<file path="config.mk">
export PLATFORM = asap7
export DESIGN_NAME = mdma_desc_req_fifo_ctl_flat
export DESIGN_NICKNAME = d
export VERILOG_FILES = /design/src/rtl/mdma_desc_req_fifo_ctl_if.sv /design/src/rtl/mdma_desc_req_fifo_ctl.sv /design/src/flat_wrapper.sv
export SDC_FILE = /design/constraint.sdc
export NUM_CORES = 1
export LEC_CHECK = 0
export ABC_CLOCK_PERIOD_IN_PS = 1560
export BUFFER_PORTS_ARGS = -buffer_cell BUFx2_ASAP7_75t_R
export CORE_UTILIZATION = 45
export CORNER = WC
export DETAILED_ROUTE_END_ITERATION = 16
export PLACE_DENSITY = 0.71
export SYNTH_ARGS = -nofsm -noshare
export SYNTH_HDL_FRONTEND = slang
export SYNTH_SLANG_ARGS = --single-unit
</file>
<file path="constraint.sdc">
# times in ps, capacitances in fF
create_clock -name clk -period 1560 [get_ports clk]
set_input_delay 78 -clock clk [delete_from_list [all_inputs] [get_ports clk]]
set_output_delay 78 -clock clk [all_outputs]
set_load 2 [all_outputs]
</file>
<file path="src/rtl/mdma_desc_req_fifo_ctl_if.sv">
// RAM port bundle for the 48b x 512 descriptor-request RAM.
// m: controller side (drives writes and read requests).
// s: RAM side (returns read data one cycle after ren, with ECC status).
interface mdma_48bx512_48bwe_ram_if #(
  parameter int DW = 48,
  parameter int AW = 9
);
  logic [AW-1:0] wadr;
  logic          wen;
  logic [DW-1:0] wdat;
  logic          ren;
  logic [AW-1:0] radr;
  logic [DW-1:0] rdat;
  logic          rsbe;
  logic          rdbe;

  modport m (output wadr, wen, wdat, ren, radr, input rdat, rsbe, rdbe);
  modport s (input wadr, wen, wdat, ren, radr, output rdat, rsbe, rdbe);
endinterface

</file>
<file path="src/rtl/mdma_desc_req_fifo_ctl.sv">
// Descriptor-request FIFO controller.
// Push stream -> RAM writes; RAM reads are prefetched into a 2-entry skid
// buffer whose head is the pop stream. Tracks occupancy (RAM + in-flight
// read + skid), almost-full, and RAM ECC errors.
// Optional: define MDMA_DESC_FIFO_SBE_CNT_EN to add the sbe_cnt output
// (saturating count of corrected single-bit errors).
module mdma_desc_req_fifo_ctl #(
  parameter int DEPTH        = 512,
  parameter int DW           = 48,
  parameter int AFULL_THRESH = 496
) (
  input  logic                   clk,
  input  logic                   rst,
  input  logic                   push_vld,
  output logic                   push_rdy,
  input  logic [DW-1:0]          push_dat,
  output logic                   pop_vld,
  input  logic                   pop_rdy,
  output logic [DW-1:0]          pop_dat,
  output logic                   pop_dbe,
  output logic [$clog2(DEPTH):0] occ,
  output logic                   afull,
  output logic                   empty,
  output logic                   dbe_err,
  input  logic                   clr_err,
`ifdef MDMA_DESC_FIFO_SBE_CNT_EN
  output logic [15:0]            sbe_cnt,
`endif
  mdma_48bx512_48bwe_ram_if.m    ram
);

  localparam int AW = $clog2(DEPTH);
  localparam logic [AW:0] FULL_OCC  = (AW+1)'(DEPTH);
  localparam logic [AW:0] AFULL_OCC = (AW+1)'(AFULL_THRESH);

  logic [AW-1:0] wptr;
  logic [AW-1:0] rptr;
  logic [AW:0]   ram_cnt;
  logic [AW:0]   occ_nxt;
  logic          inflight;

  logic [DW-1:0] skid_dat [2];
  logic          skid_dbe [2];
  logic          skid_hd;
  logic [1:0]    skid_cnt;
  logic          skid_tl;

  logic          push_acc;
  logic          pop_acc;
  logic          rd_issue;
  logic          ret_vld;
  logic [2:0]    pend;

  // Handshakes, prefetch decision and next occupancy.
  // The prefetch slot check credits a pop accepted this cycle so a read can be
  // issued every cycle while streaming; without it the skid would stall 1 in 3.
  always_comb begin
    push_rdy = !rst && (occ != FULL_OCC);
    push_acc = push_vld && push_rdy;
    pop_vld  = !rst && (skid_cnt != 2'd0);
    pop_acc  = pop_vld && pop_rdy;
    pend     = 3'(skid_cnt) + 3'(inflight) - 3'(pop_acc);
    rd_issue = !rst && (ram_cnt != '0) && (pend < 3'd2);
    ret_vld  = inflight && !rst;
    skid_tl  = skid_hd ^ skid_cnt[0];
    occ_nxt  = occ + (AW+1)'(push_acc) - (AW+1)'(pop_acc);
  end

  assign ram.wen  = push_acc;
  assign ram.wadr = wptr;
  assign ram.wdat = push_dat;
  assign ram.ren  = rd_issue;
  assign ram.radr = rptr;

  assign pop_dat = skid_dat[skid_hd];
  assign pop_dbe = pop_vld && skid_dbe[skid_hd];

  // RAM pointers, read-in-flight flag and occupancy flags.
  always_ff @(posedge clk) begin
    if (rst) begin
      wptr     <= '0;
      rptr     <= '0;
      ram_cnt  <= '0;
      inflight <= 1'b0;
      occ      <= '0;
      afull    <= 1'b0;
      empty    <= 1'b1;
    end else begin
      if (push_acc) wptr <= wptr + AW'(1);
      if (rd_issue) rptr <= rptr + AW'(1);
      ram_cnt  <= ram_cnt + (AW+1)'(push_acc) - (AW+1)'(rd_issue);
      inflight <= rd_issue;
      occ      <= occ_nxt;
      afull    <= (occ_nxt >= AFULL_OCC);
      empty    <= (occ_nxt == '0);
    end
  end

  // Skid buffer control: head index and entry count.
  always_ff @(posedge clk) begin
    if (rst) begin
      skid_hd  <= 1'b0;
      skid_cnt <= 2'd0;
    end else begin
      if (pop_acc) skid_hd <= ~skid_hd;
      skid_cnt <= skid_cnt + 2'(ret_vld) - 2'(pop_acc);
    end
  end

  // Skid buffer storage: read return lands in the tail slot.
  always_ff @(posedge clk) begin
    if (ret_vld) begin
      skid_dat[skid_tl] <= ram.rdat;
      skid_dbe[skid_tl] <= ram.rdbe;
    end
  end

  // Sticky uncorrectable-error flag; a new error wins over clear.
  always_ff @(posedge clk) begin
    if (rst) begin
      dbe_err <= 1'b0;
    end else if (ret_vld && ram.rdbe) begin
      dbe_err <= 1'b1;
    end else if (clr_err) begin
      dbe_err <= 1'b0;
    end
  end

`ifdef MDMA_DESC_FIFO_SBE_CNT_EN
  // Saturating corrected-error counter; clear with a coincident error gives 1.
  always_ff @(posedge clk) begin
    if (rst) begin
      sbe_cnt <= '0;
    end else if (clr_err) begin
      sbe_cnt <= 16'(ret_vld && ram.rsbe);
    end else if (ret_vld && ram.rsbe && (sbe_cnt != '1)) begin
      sbe_cnt <= sbe_cnt + 16'd1;
    end
  end
`endif

endmodule

</file>
<file path="src/flat_wrapper.sv">
// flat-port wrapper written by rule: the top's interface ports become plain ports
module mdma_desc_req_fifo_ctl_flat 
#(
  parameter int DEPTH        = 512,
  parameter int DW           = 48,
  parameter int AFULL_THRESH = 496
)
  (clk, rst, push_vld, push_rdy, push_dat, pop_vld, pop_rdy, pop_dat, pop_dbe, occ, afull, empty, dbe_err, clr_err, ram_wadr, ram_wen, ram_wdat, ram_ren, ram_radr, ram_rdat, ram_rsbe, ram_rdbe);
  mdma_48bx512_48bwe_ram_if #(.DW(DW), .AW((9))) ram_i ();
  input  logic clk;
  input  logic rst;
  input  logic push_vld;
  output logic push_rdy;
  input  logic [DW-1:0] push_dat;
  output logic pop_vld;
  input  logic pop_rdy;
  output logic [DW-1:0] pop_dat;
  output logic pop_dbe;
  output logic [$clog2(DEPTH):0] occ;
  output logic afull;
  output logic empty;
  output logic dbe_err;
  input  logic clr_err;
  output wire logic [$bits(ram_i.wadr)-1:0] ram_wadr;
  output wire logic [$bits(ram_i.wen)-1:0] ram_wen;
  output wire logic [$bits(ram_i.wdat)-1:0] ram_wdat;
  output wire logic [$bits(ram_i.ren)-1:0] ram_ren;
  output wire logic [$bits(ram_i.radr)-1:0] ram_radr;
  input wire logic [$bits(ram_i.rdat)-1:0] ram_rdat;
  input wire logic [$bits(ram_i.rsbe)-1:0] ram_rsbe;
  input wire logic [$bits(ram_i.rdbe)-1:0] ram_rdbe;
  assign ram_wadr = ram_i.wadr;
  assign ram_wen = ram_i.wen;
  assign ram_wdat = ram_i.wdat;
  assign ram_ren = ram_i.ren;
  assign ram_radr = ram_i.radr;
  assign ram_i.rdat = ram_rdat;
  assign ram_i.rsbe = ram_rsbe;
  assign ram_i.rdbe = ram_rdbe;
  mdma_desc_req_fifo_ctl #(.DEPTH(DEPTH), .DW(DW), .AFULL_THRESH(AFULL_THRESH)) u_core (.clk(clk), .rst(rst), .push_vld(push_vld), .push_rdy(push_rdy), .push_dat(push_dat), .pop_vld(pop_vld), .pop_rdy(pop_rdy), .pop_dat(pop_dat), .pop_dbe(pop_dbe), .occ(occ), .afull(afull), .empty(empty), .dbe_err(dbe_err), .clr_err(clr_err), .ram(ram_i));
endmodule
</file>
==> flow_summary.json, run 1 <==
{
  "cp_num_buf_inv": 2,
  "area.growth.synth_to_final_pct": 16.23,
  "grt_overflow": 0,
  "drt-initial-drc-count": 140,
  "hold_class": "input port to flip-flop",
  "ant_nets": 0,
  "pwr-share-comb_pct": 41.9,
  "crit_family": "simple AND/OR/NAND/NOR gates",
  "maxSlewViolCount": 0,
  "grt_max_degree": 84,
  "wl_per_cell_um": 1.569,
  "gp_congestion": 0.5232,
  "cts_tree": "done",
  "crit_required_ps": 1660,
  "setup_tns_ps": 0,
  "port_buffers": 137,
  "p_clk_share_pct": 19.9,
  "coreArea_um2": 222.9,
  "synth_nets": 938,
  "postCtsSetupBuffers": 0,
  "io_pins": 235,
  "synth-seq-cells": 144,
  "vias": 6625,
  "die_h_um": 17.07,
  "final_cell_area_um2": 118.8,
  "start_util_pct": 45.87,
  "crit_path_start_kind": "flip-flop",
  "hold_viol": 0,
  "grt_first_pass_wirelength_um": 2765,
  "slowest_delay_ps": 147,
  "layout_commonest_cell": "BUFx2",
  "fin_skew_ps": 8.330,
  "yosysWarnings": 1,
  "num-nets-final": 1051,
  "rsz0062_at_grt": "no",
  "ir_worst_vdd_mv": 1.229,
  "n_antenna_cell": 0,
  "grt_usage_pct": 7.180,
  "cp-end-kind": "flip-flop",
  "post-dp-hpwl_um": 1154,
  "wl_um": 1674,
  "cp_max_fo": 14,
  "critical_path.slowest_cell": "DFFHQNx1",
  "path_cells": "AND4x1, AND5x2, OR2x2, XNOR2x2, OR2x2, FAx1, INVx1, FAx1, INVx1, OA21x2, AO21x1, AND2x2, OA21x2, AO21x1, XNOR2x2, AND2x2",
  "power.total_uw": 491.4,
  "clkSinkCount": 144,
  "tightestPinTransition_ps": 255.2,
  "die-area_um2": 291.5,
  "final_cell_mix": "BUFx2 (188), DFFHQNx1 (143), NOR2x1 (114)",
  "crit_arrival_ps": 1080,
  "synth-seq-area-share_pct": 41.07,
  "grt_pass1_vias": 6307,
  "clkTransAtPathRegs_ps": 25,
  "maxCapViolCount": 0,
  "p_int_uw": 335.2,
  "cts_buffer_depth": 2,
  "drive_gt1_share_pct": 36.68,
  "switching_share_pct": 31.50,
  "synth_cell_type_count": 31,
  "post-route-min-period_ps": 980.2,
  "clk_latency_ps": 123,
  "htreeDepth": 4,
  "cts_buffers": 17,
  "power_frac_seq_pct": 38.2,
  "fp.dieW_um": 17.07,
  "period_share_pct": 62.83,
  "vias_per_cell": 6.209,
  "async_flop_share_pct": 0,
  "place_area_um2": 108.6,
  "power.switching_uw": 154.8,
  "leakage_uw": 1.402,
  "synth-main-ff-cell": "DFFHQNx1",
  "fmax_mhz": 1020,
  "critical_path_class": "flip-flop to flip-flop",
  "clockRootBuffer": "BUFx4",
  "maxSlewHeadroom_pct": 20.25,
  "syn_area_um2": 102.3,
  "outcome": "completed",
  "drt_first_pass_iters": 4,
  "synthCells": 832,
  "finalSetupViolCount": 0,
  "power_density_nw_per_um2": 4135,
  "syn_avg_cell_area_um2": 0.1229,
  "drc": 0,
  "row_count": 55
}
cells by family after synthesis:
kind of cell,count (synthesis),synth area share (%)
compound gates,192,18.00
fa+ha+maj,3,0.5989
buf+inv,196,11.45
flops,144,41.07
simple gates,260,23.07
xor+xnor,37,5.818
path summary, 6_finish.rpt:
path / from / cells past startpoint / endpoint / slack (ps)
worst min register to register: u_core.ram.wadr[8] / 3 / u_core.ram.wadr[8] / 97
worst max register to register: u_core.occ[4] / 16 / u_core.ram_cnt[9] / 580
worst max-delay path: u_core.occ[4] / 16 / u_core.ram_cnt[9] / 580
worst min-delay path: ram_rdat[13] / 3 / u_core.skid_dat[0][13] / 15
area by class of cell:
cell class,instances,area (um2)
well taps,110,3.208
fillers,1174,104.1
clock inverters,9,1.356
flip-flops and latches,144,42.02
multi-input cells,492,48.55
inverters,99,4.330
clock buffers,22,5.322
repair buffers,191,14.06
tightest hold or removal path, delay by kind of cell:
family | cells | cell delay, ps
buf+inv | 2 | 51
compound gates | 1 | 30
registers in the layout (all words and copies together), names as in the netlist, named ones only:
signal,cells
u_core.ram.radr,9
u_core.skid_cnt,2
u_core.skid_dbe,2
u_core.ram.wadr,9
u_core.ram_cnt,10
u_core.inflight,1
u_core.skid_hd,1
u_core.skid_dat,96
u_core.empty,1
u_core.afull,1
u_core.occ,10
u_core.dbe_err,1
routing by layer:
layer | wire (um) | track usage, % | vias to the layer above
M1 | - | - | 2816
M2 | 695 | 16.65 | 3351
M3 | 721 | 13.15 | 285
M4 | 169 | 2.879 | 145
M5 | 85 | 2.586 | 28
M6 | 3 | 0.2855 | 0
M7 | 0 | 0 | -
power by group through the flow:
stage	logic (uW)	registers, uW	clock network [uW]
after floorplan	184	183	0
after global placement	205	191	0
after detailed placement	205	191	0
after CTS	208	188	99.0
after global routing	218	190	102
final	206	188	97.6
Yosys cell counts (8+ instances only):
master,count,area [um2]
OR3x1,12,1.050
NAND2x1,65,5.686
OAI21x1,8,0.9331
XNOR2x2,31,4.972
AND2x2,18,1.575
OR2x2,9,0.7873
AO21x1,112,9.798
AND3x1,15,1.312
INVx1,99,4.330
OR4x1,8,0.8165
NOR2x1,114,9.973
OA21x2,58,5.919
BUFx2,92,6.707
DFFHQNx1,144,41.99
metrics by stage:
stage / utilization, % / hold slack [ps] / instances / setup WS (ps)
3_3_place_gp: 48.71 / 97.03 / 987 / 592.8
2_1_floorplan: - / 90.73 / 832 / 692.5
5_1_grt: 53.31 / 6.964 / 1067 / 542.4
6_report: 53.31 / 14.87 / 1067 / 579.8
4_1_cts: 53.31 / 10.53 / 1067 / 580.4
3_5_place_dp: 48.71 / 97.19 / 987 / 584.1
what timing repair did:
item / CTS / global route
resized for setup: 0 / 0
hold buffers: 49 / 0
hold endpoints to repair: 97 / 0
(Power assumes the default switching activity.)
==> run 2, diff against run 1 <==
--- a/config.mk
+++ b/config.mk
@@ -5,12 +5,12 @@
 export SDC_FILE = /design/constraint.sdc
 export NUM_CORES = 1
 export LEC_CHECK = 0
-export ABC_CLOCK_PERIOD_IN_PS = 1560
+export ABC_CLOCK_PERIOD_IN_PS = 890
 export BUFFER_PORTS_ARGS = -buffer_cell BUFx2_ASAP7_75t_R
 export CORE_UTILIZATION = 45
 export CORNER = WC
 export DETAILED_ROUTE_END_ITERATION = 16
-export PLACE_DENSITY = 0.71
+export PLACE_DENSITY = 0.73
 export SYNTH_ARGS = -nofsm -noshare
 export SYNTH_HDL_FRONTEND = slang
 export SYNTH_SLANG_ARGS = --single-unit
==> constraint.sdc (replaced) <==
# times in ps, capacitances in fF
create_clock -name clk -period 890 [get_ports clk]
set_input_delay 44.5 -clock clk [delete_from_list [all_inputs] [get_ports clk]]
set_output_delay 44.5 -clock clk [all_outputs]
set_load 2 [all_outputs]
==> flow_summary.json, run 2 (synthesis gave the netlist of run 1 again) <==
{
  "hold_class": "input port to flip-flop",
  "fin_skew_ps": 8.385,
  "wl_per_cell_um": 1.539,
  "vias_per_cell": 6.155,
  "htreeDepth": 4,
  "vias": 6992,
  "drive_gt1_share_pct": 40.94,
  "crit_arrival_ps": 955,
  "critical_path_class": "flip-flop to flip-flop",
  "post-dp-hpwl_um": 1186,
  "cts_tree": "done",
  "cp_max_fo": 7,
  "drt_first_pass_iters": 3,
  "clk_latency_ps": 123,
  "layoutNonFillerInstCount": 1136,
  "cts_buffer_depth": 2,
  "post-route-min-period_ps": 856.2,
  "gp_congestion": 0.5248,
  "power.switching_uw": 275.0,
  "die_h_um": 17.07,
  "tightestPinTransition_ps": 268.6,
  "power_density_nw_per_um2": 7012,
  "coreArea_um2": 222.9,
  "grt_max_degree": 98,
  "final_cell_mix": "BUFx2 (256), DFFHQNx1 (143), NOR2x1 (114)",
  "outcome": "completed",
  "ant_nets": 0,
  "place_area_um2": 109.6,
  "wl_m2_um": 707,
  "drc": 0,
  "finalSetupViolCount": 0,
  "maxSlewViolCount": 0,
  "maxUsedRoutingLayer": "M6",
  "cp-end-kind": "flip-flop",
  "area.growth.synth_to_final_pct": 21.09,
  "wl_um": 1748,
  "p_int_uw": 591.7,
  "top_register": "u_core.skid_dat",
  "n_antenna_cell": 0,
  "num-nets-final": 1119,
  "die-area_um2": 291.5,
  "layout_commonest_cell": "BUFx2",
  "top_regs": "u_core.skid_dat (96), u_core.occ (10), u_core.ram_cnt (10)",
  "placed_cells": 999,
  "clockRootBuffer": "BUFx4",
  "clkSinkCount": 144,
  "grt_usage_pct": 7.417,
  "fmax_mhz": 1168,
  "largest_reg_flops": 96,
  "hold_viol": 0,
  "setup_tns_ps": 0,
  "fp.dieW_um": 17.07,
  "pwr-share-comb_pct": 44.0,
  "grt_first_pass_wirelength_um": 2869,
  "wl_m3_um": 786,
  "switching_share_pct": 31.68,
  "post_cts_resized": 0,
  "start_util_pct": 45.87,
  "wl_m4_um": 174,
  "drt-initial-drc-count": 158,
  "row_count": 55,
  "port_buffers": 137,
  "preCtsSetupSlack_ps": 22.08,
  "crit_required_ps": 989,
  "leakage_uw": 1.470,
  "final_cell_area_um2": 123.8,
  "p_clk_share_pct": 19.3,
  "critical_path.slowest_cell": "DFFHQNx1",
  "clkTransAtPathRegs_ps": 24,
  "path_cells": "AND4x1, AND5x2, OR2x2, XNOR2x2, OR2x2, FAx1, INVx1, FAx1, INVx1, OA21x2, AO21x1, AND2x2, OA21x2, AO21x1, XNOR2x2, AND2x2",
  "io_pins": 235,
  "cts_buffers": 17,
  "maxSlewHeadroom_pct": 16.06,
  "worst_slack_ps": 33.77,
  "power_frac_seq_pct": 36.7,
  "slowest_delay_ps": 95,
  "maxCapViolCount": 0,
  "period_share_pct": 96.21,
  "ir_worst_vdd_mv": 2.055,
  "grt_overflow": 0,
  "rsz0062_at_grt": "no",
  "crit_path_start_kind": "flip-flop",
  "grt_pass1_vias": 6571
}
## run 2: changes by cell type in the layout (fill, tap and decap cells not counted)
cell	change
BUFx10	-1
BUFx2	+68
BUFx5	-1
BUFx6f	+2
INVx3	+2
INVx5	-1
## run 2: area by class of cell
cell class              instances  area, um2
inverters                      99      4.330
fillers                      1129      99.11
clock buffers                  22      5.190
multi-input cells             492      48.55
well taps                     110      3.208
clock inverters                10      1.400
flip-flops and latches        144      42.02
repair buffers                259      19.11
## run 2: worst max-delay path: cells and delay by family (launching register included)
family / cells / cell delay, ps
buffers and inverters: 2 / 74
adders and majority gates: 2 / 93
xor gates and xnor gates: 2 / 105
AOI/OAI and AO/OA: 4 / 155
and+or+nand+nor: 6 / 307
DFF: 1 / 95
## run 2: stage by stage
stage          hold WS [ps]  power [uW]  utilization [%]
6_report              5.773       868.1            55.54
5_1_grt              0.1417       899.7            55.54
4_1_cts               2.000       870.7            55.44
3_5_place_dp          85.20       698.9            49.15
3_3_place_gp          84.77       697.1            49.15
2_1_floorplan         57.23       641.9                -
## run 2: path summary, 6_finish.rpt
kind	start	endpoint	slack, ps	cells past startpoint
hold reg to reg	u_core.ram.wadr[8]	u_core.ram.wadr[8]	102	3
setup reg to reg	u_core.occ[7]	u_core.ram_cnt[9]	34	16
hold / removal	clr_err	u_core.dbe_err	6	5
setup / recovery	u_core.occ[7]	u_core.ram_cnt[9]	34	16
## run 2: routing by layer
| layer | up-vias | GRT usage [%] |
|---|---|---|
| M2 | 3576 | 16.49 |
| M3 | 301 | 14.35 |
| M4 | 139 | 2.947 |
| M1 | 2952 | - |
| M7 | - | 0 |
| M5 | 24 | 2.431 |
| M6 | 0 | 0.2855 |
## run 2: repair_timing
item                                    4_1_cts  5_1_grt
hold buffers                                102        1
hold endpoints to repair                    102        2
endpoints found under the setup margin        0        1
setup buffers                                 0        2
## run 2: power groups by stage
stage | registers, uW | logic (uW) | clock network, uW
detailed placement | 325 | 374 | 0
finish | 319 | 382 | 167
global placement | 324 | 373 | 0
global route | 323 | 402 | 174
floorplan | 320 | 322 | 0
CTS | 319 | 382 | 169
